--- src/rtl/hazard_ctrl.sv ---
// Hazard controller for a 5-stage MIPS pipeline: load-use and mult/div stalls,
// branch flush, EX operand forwarding and a saturating stall-cycle counter.
module hazard_ctrl #(
  parameter int MD_CYCLES = 4,
  parameter int CNT_W     = 16
) (
  input  logic             clk_i,
  input  logic             reset_ni,
  input  logic [4:0]       rs_id5,
  input  logic [4:0]       rt_id5,
  input  logic             branch_taken_id,
  input  logic             md_start_id,
  input  logic             md_read_id,
  input  logic [4:0]       rs_ex5,
  input  logic [4:0]       rt_ex5,
  input  logic [4:0]       write_reg_ex5,
  input  logic             enable_wreg_ex,
  input  logic             mem_to_reg_ex,
  input  logic [4:0]       write_reg_mem5,
  input  logic             enable_wreg_mem,
  input  logic [4:0]       write_reg_wb5,
  input  logic             enable_wreg_wb,
  output logic             stall_if_o,
  output logic             stall_id_o,
  output logic             flush_ifid_o,
  output logic             flush_idex_o,
  output logic [1:0]       fwd_a_ex2,
  output logic [1:0]       fwd_b_ex2,
  output logic             md_busy_o,
  output logic             md_done_o,
  output logic [CNT_W-1:0] stall_cnt_o
);

  localparam int MDC_W = (MD_CYCLES > 2) ? $clog2(MD_CYCLES) : 1;
  localparam logic [MDC_W-1:0] MD_LOAD = MDC_W'(MD_CYCLES - 1);

  typedef enum logic {
    IDLE    = 1'b0,
    MD_BUSY = 1'b1
  } state_t;

  state_t           state_q, state_d;
  logic [MDC_W-1:0] md_cnt_q, md_cnt_d;
  logic [CNT_W-1:0] stall_cnt_q, stall_cnt_d;

  logic lu, mh, stall, md_busy, md_done, md_accept;

  // MEM result is newer than WB, so it wins; r0 is hard-wired and never forwarded.
  function automatic logic [1:0] fwd_sel(input logic [4:0] src,
                                         input logic       mem_en,
                                         input logic [4:0] mem_reg,
                                         input logic       wb_en,
                                         input logic [4:0] wb_reg);
    if (mem_en && (mem_reg != 5'd0) && (mem_reg == src)) return 2'b10;
    else if (wb_en && (wb_reg != 5'd0) && (wb_reg == src)) return 2'b01;
    else return 2'b00;
  endfunction

  always_comb begin
    lu = mem_to_reg_ex & enable_wreg_ex & (write_reg_ex5 != 5'd0)
       & ((write_reg_ex5 == rs_id5) | (write_reg_ex5 == rt_id5));
    md_busy = (state_q == MD_BUSY);
    md_done = md_busy & (md_cnt_q == '0);
    mh      = md_busy & ~md_done & (md_read_id | md_start_id);
    stall   = reset_ni & (lu | mh);
    // A start can be taken while idle or in the done cycle (back-to-back issue).
    md_accept = md_start_id & ~stall & (~md_busy | md_done);

    stall_if_o   = stall;
    stall_id_o   = stall;
    flush_idex_o = stall;
    flush_ifid_o = reset_ni & branch_taken_id & ~stall;
    fwd_a_ex2    = reset_ni ? fwd_sel(rs_ex5, enable_wreg_mem, write_reg_mem5,
                                      enable_wreg_wb, write_reg_wb5) : 2'b00;
    fwd_b_ex2    = reset_ni ? fwd_sel(rt_ex5, enable_wreg_mem, write_reg_mem5,
                                      enable_wreg_wb, write_reg_wb5) : 2'b00;
    md_busy_o    = reset_ni & md_busy;
    md_done_o    = reset_ni & md_done;
    stall_cnt_o  = stall_cnt_q;
  end

  always_comb begin
    state_d     = state_q;
    md_cnt_d    = md_cnt_q;
    stall_cnt_d = stall_cnt_q;

    case (state_q)
      IDLE: begin
        if (md_accept) begin
          state_d  = MD_BUSY;
          md_cnt_d = MD_LOAD;
        end
      end
      MD_BUSY: begin
        if (md_cnt_q == '0) begin
          if (md_accept) begin
            md_cnt_d = MD_LOAD;
          end else begin
            state_d = IDLE;
          end
        end else begin
          md_cnt_d = md_cnt_q - 1'b1;
        end
      end
      default: state_d = IDLE;
    endcase

    if (stall && (stall_cnt_q != {CNT_W{1'b1}})) begin
      stall_cnt_d = stall_cnt_q + 1'b1;
    end
  end

  always_ff @(posedge clk_i) begin
    if (!reset_ni) begin
      state_q     <= IDLE;
      md_cnt_q    <= '0;
      stall_cnt_q <= '0;
    end else begin
      state_q     <= state_d;
      md_cnt_q    <= md_cnt_d;
      stall_cnt_q <= stall_cnt_d;
    end
  end

endmodule

--- config.mk ---
export PLATFORM = asap7
export DESIGN_NAME = hazard_ctrl
export DESIGN_NICKNAME = d
export VERILOG_FILES = /design/src/rtl/hazard_ctrl.sv
export SDC_FILE = /design/constraint.sdc
export NUM_CORES = 1
export LEC_CHECK = 0
export ABC_AREA = 0
export BUFFER_PORTS_ARGS = -buffer_cell BUFx2_ASAP7_75t_R
export CELL_PAD_IN_SITES_DETAIL_PLACEMENT = 0
export CELL_PAD_IN_SITES_GLOBAL_PLACEMENT = 1
export CORE_UTILIZATION = 38
export CORNER = BC
export DETAILED_ROUTE_END_ITERATION = 7
export PLACE_DENSITY = 0.78
export SYNTH_ARGS = -nofsm -noshare
export SYNTH_HDL_FRONTEND = slang
export SYNTH_SLANG_ARGS = --single-unit
--- constraint.sdc ---
# times in ps, capacitances in fF
create_clock -name clk_i -period 290 [get_ports clk_i]
set_clock_uncertainty 5 [all_clocks]
set_input_delay 58 -clock clk_i [delete_from_list [all_inputs] [get_ports clk_i]]
set_output_delay 58 -clock clk_i [all_outputs]
set_load 1 [all_outputs]
==> results of run 1 <==
per-stage QoR:
stage	hold slack, ps	setup slack [ps]	std cells	power [W]	instance area (µm²)
floorplan	42.1	41.4	168	0.000152	22.8
global placement	44.4	19.1	290	0.000175	29.0
detailed placement	44.7	18.7	290	0.000175	29.0
CTS	45.4	18.6	294	0.000221	29.3
global route	46.5	16.0	294	0.000226	29.3
finish	45.2	18.1	294	0.000219	29.3
logic make-up (layout without fill, tap and decap cells):
logic type / Yosys count / in the layout / synth area share
compound gates: 29 / 29 / 0.159
simple gates: 59 / 59 / 0.272
flops: 19 / 19 / 0.243
xor+xnor: 37 / 37 / 0.264
buf+inv: 24 / 94 / 0.0615
placed cells by master (no fill, tap or decap), types with 3 or more instances in the layout:
| cell | instances |
|---|---|
| BUFx2 | 73 |
| XNOR2x2 | 22 |
| INVx1 | 19 |
| DFFHQNx1 | 19 |
| XOR2x2 | 10 |
| OA21x2 | 7 |
| AND2x2 | 7 |
| OR5x1 | 6 |
| AND3x1 | 6 |
| AOI21x1 | 5 |
| AND4x1 | 5 |
| NOR2x1 | 5 |
| XNOR2x1 | 5 |
| OR3x1 | 5 |
| OR2x2 | 4 |
| AOI211x1 | 4 |
| AO21x1 | 4 |
| NAND3x1 | 3 |
| OAI21x1 | 3 |
| OR4x1 | 3 |
| AND5x1 | 3 |
layer usage:
metal  track usage  up-vias  share of wire
M1               -      722              -
M2           0.123      868           0.40
M3           0.107       90           0.41
M4          0.0498       21           0.14
M5          0.0229        0          0.041
M6               0        0              0
M7               0        -              0
synth_stat cells (all sizes together):
library cell	number	share of area
NOR3	1	0.0070
AND4	7	0.033
NAND2	2	0.0077
NOR2	7	0.032
AND2	9	0.040
BUF	5	0.025
OR2	4	0.015
AOI21	5	0.026
OAI21	3	0.015
OR3	5	0.019
DFFHQN	19	0.24
AO221	2	0.013
AOI221	2	0.018
AO21	5	0.020
XNOR2	27	0.19
OR4	3	0.013
OA21	7	0.031
AND5	3	0.015
OR5	7	0.036
INV	19	0.036
AOI211	4	0.031
AND3	8	0.032
AO22	1	0.0058
XOR2	10	0.070
NAND3	3	0.021
flip-flops by register name, summed over array words and instances, names as in the netlist:
name / flops
md_cnt_q: 2
stall_cnt_o: 16
md_busy: 1
critical path: stages:
cell	delay (ps)
BUFx2	14
XOR2x2	19
OR5x1	38
AO21x2	28
AND2x4	22
AND3x1	14
BUFx2	13
area by class of cell:
cell class | instances | area share
inverters | 19 | 0.0283
clock buffers | 4 | 0.00994
flip-flops and latches | 19 | 0.189
multi-input cells | 125 | 0.540
well taps | 56 | 0.0557
repair buffers | 71 | 0.177
power groups by stage:
stage               clock (W)  combinational, W  sequential, W
floorplan                   0         0.0000451       0.000107
global placement            0         0.0000674       0.000107
detailed placement          0         0.0000675       0.000107
CTS                 0.0000499         0.0000676       0.000103
global route        0.0000527         0.0000698       0.000103
finish              0.0000489         0.0000671       0.000103
how the worst min path moves through the flow:
stage,start,endpoint,depth (start not counted)
2_1_floorplan,stall_cnt_o[14],stall_cnt_o[14],2
3_3_place_gp,stall_cnt_o[9],stall_cnt_o[9],3
3_5_place_dp,stall_cnt_o[9],stall_cnt_o[9],3
4_1_cts,stall_cnt_o[9],stall_cnt_o[9],3
5_1_grt,md_start_id,md_cnt_q[0],3
6_report,stall_cnt_o[9],stall_cnt_o[9],3
==> impl_metrics.tcl, run 1 <==
set metrics [dict create \
    max-cap-violations 0 \
    core_region_area_um2 58.0 \
    htreeDepth 1 \
    relSlewSlack 0.830 \
    crit_path_end_kind "output port" \
    synth_nets 212 \
    worstPathRequired_ps 227 \
    dieArea_um2 94.9 \
    m2_length_um 185 \
    grt_usage 0.0615 \
    grt_pass1_vias 1753 \
    p_per_area_nw_per_um2 7470 \
    holdBufCountCts 0 \
    grt-ovfl-total 0 \
    peakVddDrop_v 0.00122 \
    multiInputGateArea_um2 15.8 \
    finalHoldViolCount 0 \
    endpoint "flush_ifid_o" \
    rsz0062_at_grt "no" \
    fillCellCount 329 \
    route.m3.wl_um 192 \
    portBuffers 69 \
    seqCellArea_um2 5.54 \
    status "completed" \
    wl_m4_um 66 \
    startpoint "write_reg_ex5[3]" \
    ff2ff_setup_slack_ps 77 \
    yosys_warnings 1 \
    final_layout_size_suffix_gt1_frac 0.567 \
    worstReg2RegStart "stall_cnt_o[1]" \
    yosysSeqAreaShare 0.243 \
    worst_pin_slew_ps 54.4 \
    dp.final_hpwl_um 402 \
    p_leak_nw 19.0 \
    period_minus_slack_ps 272 \
    cts_setup_buffers 0 \
    antenna_cells 0 \
    clockBufferDepth 2 \
    routabilityCongestion 0.515 \
    start_util 0.393 \
    combPwrFrac 0.306 \
    synth_area_um2 22.8 \
    cts_tree "done" \
    reg2reg_to "stall_cnt_o[10]" \
    slew_viol_final 0 \
    num_rows 28 \
    post_cts_resized 0 \
    finalSetupViolCount 0 \
    die_y_um 9.74 \
    critPathLaunchType "input port" \
    yosys.cell_types.count 34 \
    switching_share 0.268 \
    finish.utilization 0.506 \
    period_share 0.938 \
    p_switching_w 0.0000588 \
    drtIter0Drc 24 \
    hold_class "reg2reg" \
    path_class "in2out" \
    syn_avg_cell_area_um2 0.136 \
    area_delta_synth_final_pct 28.8 \
    wl_um 464 \
    p_int_w 0.000160 \
    cts_buffers 3 \
    grt_first_pass_wirelength_um 778 \
    ys_ff_latch 19 \
    routed_via_density 5.79 \
    seq_power_share 0.470 \
    fin_nets 283 \
    ant_nets 0 \
    clock-sinks 19 \
    grt_max_degree 16 \
    dieWidth_um 9.74 \
    arrival_ps 209 \
    synth_cells 168 \
    max_freq_mhz 3680 \
    clkLatencyLatePin_ps 34 \
    route.detailed.drc 0 \
    firstDrtPassIters 2 \
    wire_per_inst_um 1.58 \
    pin_count 70 \
    r2r_cells 6 \
    tns_ps 0 \
    p_clk_frac 0.223 \
    crit_fanout 7 \
    path_clk_slew_ps 23 \
    vias 1701 \
    root_buffer "BUFx2" \
]
Note: power is estimated with default switching activity, not from simulation.
==> inputs of run 2 (changes only) <==
--- a/config.mk
+++ b/config.mk
@@ -7,11 +7,14 @@
 export LEC_CHECK = 0
 export ABC_AREA = 0
 export BUFFER_PORTS_ARGS = -buffer_cell BUFx2_ASAP7_75t_R
+export CAP_MARGIN = 15
 export CELL_PAD_IN_SITES_DETAIL_PLACEMENT = 0
 export CELL_PAD_IN_SITES_GLOBAL_PLACEMENT = 1
+export CORE_ASPECT_RATIO = 0.5
 export CORE_UTILIZATION = 38
 export CORNER = BC
 export DETAILED_ROUTE_END_ITERATION = 7
+export GPL_TIMING_DRIVEN = 0
 export PLACE_DENSITY = 0.78
 export SYNTH_ARGS = -nofsm -noshare
 export SYNTH_HDL_FRONTEND = slang
==> run 2 against run 1 <==
Worst hold slack got worse by 15 ps. Highest routed layer unchanged. Register-to-register slack got worse by 7 ps. Non-clock buffer count rose by 3. Largest power group unchanged. Wire length rose by 5.0%. Final cell count fell by 5.1%. Cell area rose by 0.45%. Global-route usage rose by 0.26 points. First-iteration DRC count fell by 92%. Largest cell class unchanged. Clock-buffer cell count did not move.
==> impl_metrics.tcl, run 2 (synthesized netlist as in run 1, its figures left out) <==
set metrics [dict create \
    startpoint "write_reg_ex5[1]" \
    reg2reg_to "stall_cnt_o[10]" \
    firstDrtPassIters 2 \
    cts_tree "done" \
    path_class "in2out" \
    hold_class "in2reg" \
    critPathLaunchType "input port" \
    routed_via_density 6.49 \
    cts_buffers 3 \
    period_minus_slack_ps 282 \
    root_buffer "BUFx4" \
    tns_ps 0 \
    vias 1812 \
    slew_viol_final 0 \
    ant_nets 0 \
    clock-sinks 19 \
    dieArea_um2 96.8 \
    crit_fanout 6 \
    relSlewSlack 0.757 \
    peakVddDrop_v 0.00435 \
    clockBufferDepth 2 \
    num_rows 19 \
    r2r_cells 7 \
    path_clk_slew_ps 18 \
    seq_power_share 0.408 \
    dieWidth_um 12.9 \
    holdBufCountCts 0 \
    die_y_um 7.47 \
    htreeDepth 1 \
    ff2ff_setup_slack_ps 70 \
    worstPathRequired_ps 227 \
    rsz0062_at_grt "no" \
    portBuffers 68 \
    worstReg2RegStart "stall_cnt_o[1]" \
    clkLatencyLatePin_ps 39 \
    grt_usage 0.0641 \
    p_leak_nw 19.9 \
    wl_um 487 \
    grt_max_degree 12 \
    dp_cells 274 \
    holdCritStartpoint "reset_ni" \
    area_delta_synth_final_pct 29.4 \
    whs_ps 30.5 \
    switching_share 0.246 \
    p_int_w 0.000191 \
    drtIter0Drc 2 \
    max-cap-violations 0 \
    cts_setup_buffers 0 \
    wire_per_inst_um 1.75 \
    grt_pass1_vias 1868 \
    p_switching_w 0.0000623 \
    core_region_area_um2 56.0 \
    antenna_cells 0 \
    combPwrFrac 0.271 \
    arrival_ps 219 \
    p_per_area_nw_per_um2 8600 \
    grt-ovfl-total 0 \
    final_common_cell "BUFx2" \
    fin_cells 279 \
    pin_count 70 \
    fin_nets 286 \
    finalSetupViolCount 0 \
    worst_pin_slew_ps 77.7 \
    largest_reg_flops 16 \
    final_cell_mix "BUFx2, XNOR2x2, INVx1, DFFHQNx1, XOR2x2" \
    final_layout_size_suffix_gt1_frac 0.573 \
    dp.final_hpwl_um 417 \
    crit_path_end_kind "output port" \
    endpoint "stall_id_o" \
    period_share 0.973 \
    route.detailed.drc 0 \
    post_cts_resized 0 \
    finalHoldViolCount 0 \
    max_freq_mhz 3550 \
    routabilityCongestion 0.519 \
    start_util 0.407 \
    grt_first_pass_wirelength_um 833 \
    status "completed" \
    p_clk_frac 0.321 \
]
[run 2: worst min path at each step]
stage | end | slack [ps] | cells past startpoint
floorplan | stall_cnt_o[14] | 42 | 2
global placement | stall_cnt_o[14] | 44 | 2
detailed placement | stall_cnt_o[14] | 44 | 2
CTS | stall_cnt_o[14] | 30 | 2
global route | stall_cnt_o[14] | 30 | 2
finish | stall_cnt_o[14] | 31 | 2
[run 2: critical path, cell delays in order]
cell	delay (ps)
BUFx2	14
XOR2x2	19
OR5x1	38
AO21x2	27
AND2x4	22
NOR2x2	10
BUFx2	16
BUFx2	13
[run 2: area by class of cell]
cell class                      count  area, µm²
Buffer                              5      0.569
Multi-Input combinational cell    125       15.8
Tap cell                           38       1.11
Timing Repair Buffer               69       5.04
Inverter                           19      0.831
Sequential cell                    19       5.54
Fill cell                         306       26.5
Clock buffer                        4      0.539
[run 2: metrics by stage]
| step | instance area (µm²) | total power [W] | worst slack [ps] | util |
|---|---|---|---|---|
| after floorplan | 22.8 | 0.000152 | 41.4 | - |
| after global placement | 28.8 | 0.000175 | 4.81 | 0.515 |
| after detailed placement | 28.8 | 0.000176 | 3.91 | 0.515 |
| after CTS | 29.4 | 0.000255 | 3.65 | 0.525 |
| after global routing | 29.5 | 0.000260 | 3.68 | 0.527 |
| final | 29.5 | 0.000254 | 7.93 | 0.527 |
[run 2: metal layers]
layer	track usage	part of all wire	vias to the layer above	routed length (µm)
M6	0	0	0	0
M3	0.114	0.42	111	203
M1	-	-	725	-
M2	0.133	0.39	940	192
M5	0.0249	0.051	0	25
M7	0	0	-	0
M4	0.0441	0.13	36	65
[run 2: power groups by stage]
stage                     logic (W)  clock network (W)  registers, W
after floorplan           0.0000451                  0      0.000107
after global placement    0.0000684                  0      0.000107
after detailed placement  0.0000688                  0      0.000107
after CTS                 0.0000690          0.0000828      0.000104
after global routing      0.0000715          0.0000851      0.000104
final                     0.0000687          0.0000813      0.000104
==> inputs of run 3 (changes only) <==
--- a/config.mk
+++ b/config.mk
@@ -15,7 +15,7 @@
 export CORNER = BC
 export DETAILED_ROUTE_END_ITERATION = 7
 export GPL_TIMING_DRIVEN = 0
-export PLACE_DENSITY = 0.78
+export PLACE_DENSITY_LB_ADDON = 0.1
 export SYNTH_ARGS = -nofsm -noshare
 export SYNTH_HDL_FRONTEND = slang
 export SYNTH_SLANG_ARGS = --single-unit
==> run 3 against run 2 <==
Clock-buffer cell count unchanged. Clock power up 0.5%. Fmax is 0.69% lower. Worst setup slack lost 2.0 ps. Register-to-register slack improved by 2 ps. Cell area decreased by 0.30%. Utilization is 0.16 points lower. Wire length up 1.8%. Largest power group unchanged.
==> impl_metrics.tcl, run 3 (synthesized netlist as in run 1, its figures left out) <==
set metrics [dict create \
    status "completed" \
    clkLatencyLatePin_ps 40 \
    total_power_w 0.000254 \
    hold_class "in2reg" \
    holdCritStartpoint "reset_ni" \
    critPathLaunchType "input port" \
    finalWorstSetupSlack_ps 5.95 \
    wl_um 496 \
    num_rows 19 \
    core_region_area_um2 56.0 \
    cts_tree "done" \
    grt.m2_usage 0.138 \
    max-cap-violations 0 \
    vias 1796 \
    final_cell_mix "BUFx2, XNOR2x2, INVx1, DFFHQNx1, XOR2x2" \
    grt_pass1_vias 1861 \
    reg2reg_to "stall_cnt_o[10]" \
    worst_pin_slew_ps 76.6 \
    grt_max_degree 12 \
    seqCellArea_um2 5.54 \
    worstPathRequired_ps 227 \
    p_per_area_nw_per_um2 8630 \
    dp_cells 274 \
    fillCellCount 314 \
    rsz0062_at_grt "no" \
    path_class "in2out" \
    finalSetupViolCount 0 \
    cts_setup_buffers 0 \
    firstDrtPassIters 4 \
    max_freq_mhz 3520 \
    largest_reg_flops 16 \
    dp.final_hpwl_um 429 \
    clock-sinks 19 \
    finalHoldViolCount 0 \
    top_usage_layer "M2" \
    grt_usage 0.0650 \
    holdBufCountCts 0 \
    arrival_ps 221 \
    fin_nets 285 \
    crit_fanout 7 \
    route.detailed.drc 0 \
    wire_per_inst_um 1.78 \
    htreeDepth 1 \
    use_m4 0.0416 \
    grt-ovfl-total 0 \
    antenna_cells 0 \
    slew_viol_final 0 \
    period_minus_slack_ps 284 \
    worstReg2RegStart "stall_cnt_o[1]" \
    area_delta_synth_final_pct 29.0 \
    drtIter0Drc 24 \
    path_clk_slew_ps 16 \
    whs_path_depth 2 \
    cts_buffers 3 \
    start_util 0.407 \
    period_share 0.979 \
    peakVddDrop_v 0.00316 \
    place_ws_ps 6.26 \
    die_y_um 7.47 \
    ff2ff_setup_slack_ps 72 \
    r2r_cells 7 \
    clockBufferDepth 2 \
    finish.utilization 0.525 \
    ant_nets 0 \
    multiInputGateArea_um2 15.8 \
    final_layout_size_suffix_gt1_frac 0.571 \
    grt_first_pass_wirelength_um 815 \
    relSlewSlack 0.761 \
    dieArea_um2 96.8 \
    portBuffers 68 \
    hold-path-endpoint "stall_cnt_o[14]" \
    p_leak_nw 19.8 \
    post_cts_resized 0 \
    final_common_cell "BUFx2" \
    fin_cells 278 \
    routabilityCongestion 0.515 \
    dieWidth_um 12.9 \
    pin_count 70 \
    root_buffer "BUFx4" \
    tns_ps 0 \
    crit_path_end_kind "output port" \
    m3_usage 0.110 \
    routed_via_density 6.46 \
]
-- run 3: worst max path at each step --
stage,slack (ps),startpoint,endpoint
final,6,write_reg_ex5[3],stall_id_o
after global routing,2,write_reg_ex5[3],stall_id_o
after CTS,6,write_reg_ex5[3],stall_id_o
after detailed placement,6,write_reg_ex5[3],stall_id_o
after global placement,6,write_reg_ex5[3],stall_id_o
after floorplan,41,rs_id5[3],stall_id_o
-- run 3: cell type report --
| type | count | share of cell area |
|---|---|---|
| plain buffers | 5 | 0.0194 |
| clock buffers | 4 | 0.0184 |
| inverters | 19 | 0.0283 |
| multi-input cells | 125 | 0.539 |
| flip-flops and latches | 19 | 0.189 |
| well taps | 38 | 0.0377 |
| repair buffers | 68 | 0.169 |
-- run 3: worst max-delay path: stages --
cell,delay (ps)
BUFx2,14
XOR2x2,19
OR5x1,37
AO21x2,29
AND2x4,23
NOR2x2,10
BUFx2,16
BUFx2,13
-- run 3: metrics by stage --
| step | area [µm²] | hold slack (ps) |
|---|---|---|
| after detailed placement | 28.8 | 44.8 |
| after CTS | 29.4 | 32.5 |
| after floorplan | 22.8 | 42.1 |
| after global routing | 29.4 | 32.3 |
| after global placement | 28.8 | 44.0 |
| final | 29.4 | 32.7 |
-- run 3: per-layer routing --
metal | routed length (µm) | up-vias
M1 | - | 725
M2 | 191 | 916
M3 | 205 | 113
M4 | 56 | 42
M5 | 42 | 0
M6 | 0 | 0
M7 | 0 | -
-- run 3: power breakdown --
group | leakage, nW | switching [W] | internal [W]
Clock | 0.457 | 0.0000336 | 0.0000480
Sequential | 3.12 | 0.00000303 | 0.000100
Combinational | 16.2 | 0.0000259 | 0.0000425
